--- src/rtl/detect_mon_pkg.sv ---
// Shared types and default parameters for the detect-event monitor slice.
// Imported by the interface, the stretcher and the top.
package detect_mon_pkg;

   typedef enum logic {
      ST_IDLE = 1'b0,
      ST_HOLD = 1'b1
   } stretch_state_e;

   localparam int DEF_CNT_W   = 7;
   localparam int DEF_STRETCH = 4;
   localparam int DEF_WINDOW  = 256;

endpackage : detect_mon_pkg

--- src/rtl/detect_event_monitor_if.sv ---
// Event-strobe/result bundle between the sequence detector side and the monitor.
// The master drives detect_in/clear; the slave (the monitor) returns the results.
interface detect_event_monitor_if
   import detect_mon_pkg::*;
#(
   parameter int CNT_W = DEF_CNT_W
);

   logic             detect_in;
   logic             clear;
   logic [CNT_W-1:0] count_o;
   logic             overflow_o;
   logic             led_o;
   logic [CNT_W-1:0] rate_o;
   logic             rate_valid_o;

   modport master (
      output detect_in,
      output clear,
      input  count_o,
      input  overflow_o,
      input  led_o,
      input  rate_o,
      input  rate_valid_o
   );

   modport slave (
      input  detect_in,
      input  clear,
      output count_o,
      output overflow_o,
      output led_o,
      output rate_o,
      output rate_valid_o
   );

endinterface : detect_event_monitor_if

--- src/rtl/pulse_stretcher.sv ---
// IDLE/HOLD stretcher: each detect holds led_o high for STRETCH cycles,
// and a detect during HOLD restarts the hold period.
module pulse_stretcher
   import detect_mon_pkg::*;
#(
   parameter int STRETCH = DEF_STRETCH
) (
   input  logic clk,
   input  logic rst,
   input  logic detect_i,
   output logic led_o
);

   localparam int                HOLD_W = (STRETCH > 1) ? $clog2(STRETCH) : 1;
   localparam logic [HOLD_W-1:0] RELOAD = HOLD_W'(STRETCH - 1);

   stretch_state_e    state_q, state_d;
   logic [HOLD_W-1:0] hold_cnt_q, hold_cnt_d;

   // NOTE: state registers take non-blocking assignments only, so every flop
   // samples the pre-edge values of its neighbours regardless of block order.
   always_ff @(posedge clk or posedge rst) begin
      if (rst) begin
         state_q    <= ST_IDLE;
         hold_cnt_q <= '0;
      end else begin
         state_q    <= state_d;
         hold_cnt_q <= hold_cnt_d;
      end
   end

   // NOTE: defaults are assigned before the case so no path leaves a
   // variable unassigned, which would otherwise infer a latch.
   always_comb begin
      state_d    = state_q;
      hold_cnt_d = hold_cnt_q;
      unique case (state_q)
         ST_IDLE: begin
            if (detect_i) begin
               state_d    = ST_HOLD;
               hold_cnt_d = RELOAD;
            end
         end
         ST_HOLD: begin
            if (detect_i) begin
               hold_cnt_d = RELOAD;
            end else if (hold_cnt_q == '0) begin
               state_d = ST_IDLE;
            end else begin
               hold_cnt_d = hold_cnt_q - 1'b1;
            end
         end
         default: begin
            state_d    = ST_IDLE;
            hold_cnt_d = '0;
         end
      endcase
   end

   assign led_o = (state_q == ST_HOLD);

endmodule : pulse_stretcher

--- src/rtl/detect_event_monitor.sv ---
// Counts detector events (saturating, sticky overflow), stretches them for an
// LED and reports the event count of each fixed-length time window.
module detect_event_monitor
   import detect_mon_pkg::*;
#(
   parameter int CNT_W   = DEF_CNT_W,
   parameter int STRETCH = DEF_STRETCH,
   parameter int WINDOW  = DEF_WINDOW
) (
   input logic                   clk,
   input logic                   rst,
   detect_event_monitor_if.slave bus
);

   localparam int                 TIMER_W    = $clog2(WINDOW);
   localparam logic [TIMER_W-1:0] TIMER_LAST = TIMER_W'(WINDOW - 1);
   localparam logic [CNT_W-1:0]   CNT_MAX    = '1;

   logic [CNT_W-1:0]   count_q, count_d;
   logic               overflow_q, overflow_d;
   logic [TIMER_W-1:0] timer_q, timer_d;
   logic [CNT_W-1:0]   win_cnt_q, win_cnt_d;
   logic [CNT_W-1:0]   rate_q, rate_d;
   logic               rate_valid_q, rate_valid_d;
   logic [CNT_W-1:0]   win_sum;
   logic               win_end;
   logic               led;

   always_ff @(posedge clk or posedge rst) begin
      if (rst) begin
         count_q      <= '0;
         overflow_q   <= 1'b0;
         timer_q      <= '0;
         win_cnt_q    <= '0;
         rate_q       <= '0;
         rate_valid_q <= 1'b0;
      end else begin
         count_q      <= count_d;
         overflow_q   <= overflow_d;
         timer_q      <= timer_d;
         win_cnt_q    <= win_cnt_d;
         rate_q       <= rate_d;
         rate_valid_q <= rate_valid_d;
      end
   end

   assign win_end = (timer_q == TIMER_LAST);
   // A detect on the closing cycle still belongs to the closing window.
   assign win_sum = (bus.detect_in && (win_cnt_q != CNT_MAX)) ? win_cnt_q + 1'b1 : win_cnt_q;

   always_comb begin
      count_d      = count_q;
      overflow_d   = overflow_q;
      timer_d      = win_end ? '0 : timer_q + 1'b1;
      win_cnt_d    = win_sum;
      rate_d       = rate_q;
      rate_valid_d = 1'b0;

      if (bus.clear) begin
         count_d    = '0;
         overflow_d = 1'b0;
         timer_d    = '0;
         win_cnt_d  = '0;
         rate_d     = '0;
      end else begin
         if (bus.detect_in) begin
            if (count_q == CNT_MAX) begin
               overflow_d = 1'b1;
            end else begin
               count_d = count_q + 1'b1;
            end
         end
         if (win_end) begin
            rate_d       = win_sum;
            win_cnt_d    = '0;
            rate_valid_d = 1'b1;
         end
      end
   end

   // The stretcher ignores clear: a clear+detect cycle still lights the LED.
   pulse_stretcher #(
      .STRETCH (STRETCH)
   ) u_stretcher (
      .clk      (clk),
      .rst      (rst),
      .detect_i (bus.detect_in),
      .led_o    (led)
   );

   assign bus.count_o      = count_q;
   assign bus.overflow_o   = overflow_q;
   assign bus.led_o        = led;
   assign bus.rate_o       = rate_q;
   assign bus.rate_valid_o = rate_valid_q;

endmodule : detect_event_monitor

--- src/flat_wrapper.sv ---
// flat-port wrapper written by rule: the top's interface ports become plain ports
module detect_event_monitor_flat import detect_mon_pkg::*;
#(
   parameter int CNT_W   = DEF_CNT_W,
   parameter int STRETCH = DEF_STRETCH,
   parameter int WINDOW  = DEF_WINDOW
)
  (clk, rst, bus_detect_in, bus_clear, bus_count_o, bus_overflow_o, bus_led_o, bus_rate_o, bus_rate_valid_o);
  detect_event_monitor_if #(.CNT_W(CNT_W)) bus_i ();
  input logic clk;
  input logic rst;
  input wire logic [$bits(bus_i.detect_in)-1:0] bus_detect_in;
  input wire logic [$bits(bus_i.clear)-1:0] bus_clear;
  output wire logic [$bits(bus_i.count_o)-1:0] bus_count_o;
  output wire logic [$bits(bus_i.overflow_o)-1:0] bus_overflow_o;
  output wire logic [$bits(bus_i.led_o)-1:0] bus_led_o;
  output wire logic [$bits(bus_i.rate_o)-1:0] bus_rate_o;
  output wire logic [$bits(bus_i.rate_valid_o)-1:0] bus_rate_valid_o;
  assign bus_i.detect_in = bus_detect_in;
  assign bus_i.clear = bus_clear;
  assign bus_count_o = bus_i.count_o;
  assign bus_overflow_o = bus_i.overflow_o;
  assign bus_led_o = bus_i.led_o;
  assign bus_rate_o = bus_i.rate_o;
  assign bus_rate_valid_o = bus_i.rate_valid_o;
  detect_event_monitor #(.CNT_W(CNT_W), .STRETCH(STRETCH), .WINDOW(WINDOW)) u_core (.clk(clk), .rst(rst), .bus(bus_i));
endmodule
--- config.mk ---
export PLATFORM = asap7
export DESIGN_NAME = detect_event_monitor_flat
export DESIGN_NICKNAME = d
export VERILOG_FILES = /design/src/rtl/detect_mon_pkg.sv /design/src/rtl/detect_event_monitor_if.sv /design/src/rtl/pulse_stretcher.sv /design/src/rtl/detect_event_monitor.sv /design/src/flat_wrapper.sv
export SDC_FILE = /design/constraint.sdc
export NUM_CORES = 1
export LEC_CHECK = 0
export BUFFER_PORTS_ARGS = -buffer_cell BUFx3_ASAP7_75t_R
export CAP_MARGIN = 5
export CORE_ASPECT_RATIO = 1.25
export CORE_MARGIN = 3
export CORE_UTILIZATION = 30
export CORNER = WC
export CTS_BUF_LIST = BUFx4_ASAP7_75t_R BUFx8_ASAP7_75t_R BUFx16f_ASAP7_75t_R
export DETAILED_ROUTE_END_ITERATION = 16
export PLACE_DENSITY_LB_ADDON = 0.2
export SLEW_MARGIN = 20
export SYNTH_ARGS = -nofsm -noshare
export SYNTH_HDL_FRONTEND = slang
export SYNTH_SLANG_ARGS = --single-unit
--- constraint.sdc ---
# times in ps, capacitances in fF
create_clock -name clk -period 680 [get_ports clk]
set_input_delay 102 -clock clk [delete_from_list [all_inputs] [get_ports clk]]
set_output_delay 102 -clock clk [all_outputs]
set_load 5 [all_outputs]
==> run summary <==
Layout cell share with drive strength beyond 1: 0.226
Die W: 13.9 µm
Initial Utilization: 0.318
Top FF cell, synth: DFFASRHQNx1
Final global-route overflow total: 0
Status: finished clean
Worst Skew: 5.27 ps
Startpoint types: flip-flop
Vias per cell: 5.45
Top-count cell post-synth: DFFASRHQNx1
H-tree levels: 2
Worst-margin pin slew: 225 ps
Unique masters post-synth: 26
Worst R2R Path Depth: 4
Hold Crit Endpoint: u_core.bus.overflow_o
Largest net degree at the start of global routing: 35
Clk root buf: BUFx4
CTS tree: done
Vias in the first global route: 1348
FP Rows: 35
Synth-to-Final Area Change: 22.8%
WL final: 412 µm
Hold Path Class: in2reg
TNS Setup: 0 ps
Synth Instances: 155
Worst hold path depth: 2
Max-Cap Viols: 0
Setup Slack @ Placement: 224 ps
1st-iter DRT viols: 73
Final Worst Setup Slack: 224 ps
RSZ-0062 raised after global routing: false
Routed Antenna Nets: 0
Longest Clk Path Bufs: 2
Yosys top cell by area: DFFASRHQNx1
Via count: 1516
GP Congestion: 0.521
CP Capture Type: flip-flop
R2R setup slack: 224 ps
Synth top area cells: DFFASRHQNx1, INVx1, OAI21x1
Top-area cell type share of the netlist area: 0.544
PortBufs: 20
Hold slack: 34.5 ps
Async set-reset flop share out of synthesis: 1.00
Final setup viols: 0
Setup Buffers After CTS: 0
Max-slew violations: 0
First-pass GRT wire length: 668 µm
Layout Nets: 211
Crit path time final: 456 ps
Critical Path RT: 722 ps
Final period util: 0.671
Slew headroom: 0.296
Top post-synthesis cells by count: DFFASRHQNx1, INVx1, OAI21x1
Post_cts resized: 0
RR Endpoint: u_core.bus.rate_o[6]
Worst vdd ir: 0.000810 V
Leak: 0.283 µW
DRC viols: 0
Clock Sinks: 34
CTS buffer count: 5
CTS clk-pin slew, worst paths: 34 ps
Ports: 21
# hold bufs at CTS: 0
Mean area per synthesized cell: 0.153 µm²
Final hold violation count: 0
HP Start: bus_clear
Register area share after synthesis: 0.544
YS warnings: 1
HPWL Detailed: 317 µm
Max Freq: 2190 MHz
Synth Register Bits: 34
Post-DR wirelength/cell: 1.48 µm
Worst Path Arrival: 499 ps
N_diodes: 0
Die Y: 15.9 µm
Clk Latency, worst-skew pair: 79 ps
Reg-to-Reg Start: u_core.timer_q[0]
Crit-path max FO: 8
Area of the core: 74.5 µm²
Router iterations before antenna repair: 2
Tot GR Track Use: 0.0234
Die area: 222 µm²
PD cells: 2310 nW/µm²
CP Class: reg2reg
Netlist Area Pre-Place: 23.7 µm²
[layer usage]
layer,vias to the layer above,wire (µm),track usage
M1,585,-,-
M2,859,154,0.0471
M3,55,204,0.0460
M4,17,36,0.0129
M5,0,16,0.00784
M6,0,0,0
M7,-,0,0
[final cells by class]
class | instances | area [µm²]
Tie cell | 34 | 1.49
Sequential cell | 34 | 12.9
Inverter | 27 | 1.20
Tap cell | 70 | 2.04
Multi-Input combinational cell | 83 | 8.75
Timing Repair Buffer | 22 | 2.01
Clock inverter | 3 | 0.190
Fill cell | 391 | 45.4
Clock buffer | 5 | 0.510
[worst max-delay path by stage]
stage | start | end | slack, ps | cells past startpoint
floorplan | u_core.timer_q[0] | u_core.bus.rate_o[3] | 260 | 5
global placement | u_core.timer_q[0] | u_core.win_cnt_q[3] | 206 | 4
detailed placement | u_core.timer_q[0] | u_core.bus.rate_o[3] | 224 | 4
CTS | u_core.timer_q[0] | u_core.bus.rate_o[3] | 221 | 4
global route | u_core.timer_q[0] | u_core.bus.rate_o[2] | 210 | 4
finish | u_core.timer_q[0] | u_core.bus.rate_o[6] | 224 | 4
[stage by stage]
step                 util  cell area (µm²)  cells  total power (µW)
global route        0.390             29.1    278              70.1
global placement    0.377             28.1    268              40.4
floorplan               -             25.1    188              39.0
finish              0.390             29.1    278              67.0
CTS                 0.390             29.1    278              68.1
detailed placement  0.381             28.4    270              40.7
[sequential cells by signal, indices dropped and copies added, names as in the netlist]
signal,flops
u_core.bus.count_o,7
u_core.bus.overflow_o,1
u_core.bus.rate_o,7
u_core.bus.rate_valid_o,1
u_core.timer_q,8
u_core.u_stretcher.hold_cnt_q,2
u_core.u_stretcher.led_o,1
u_core.win_cnt_q,7
[power breakdown]
part	leakage [µW]	total (µW)	switching, µW	internal, µW
Combinational	0.207	8.97	5.81	2.95
Sequential	0.0660	30.8	1.56	29.2
Clock	0.0107	27.2	15.7	11.5
Total	0.283	67.0	23.1	43.6
[kinds of logic after synthesis]
kind of cell | count (synthesis) | share of synthesized area
compound gates | 37 | 0.179
xor+xnor | 2 | 0.0135
buf+inv | 37 | 0.0844
flops | 34 | 0.544
other cells | 1 | 0.00185
simple gates | 44 | 0.177
[cell usage in the layout (no fill, tap or decap), types with 5 or more instances in the layout]
cell type,netlist,layout
AND3x1,7,7
AO21x1,8,8
AOI21x1,5,5
BUFx3,1,20
BUFx4,0,5
DFFASRHQNx1,34,34
INVx1,27,26
NAND2x1,6,6
NOR2x1,8,8
OA211x2,5,5
OAI21x1,9,9
OAI22x1,7,7
OR3x1,7,7
TIEHIx1,1,34
[critical path, cell delays in order (launching register included)]
cell	delay, ps
DFFASRHQNx1	119
OR5x2	97
OR3x1	66
OR3x1	96
OAI22x1	40
Note: power is estimated with default switching activity, not from simulation.
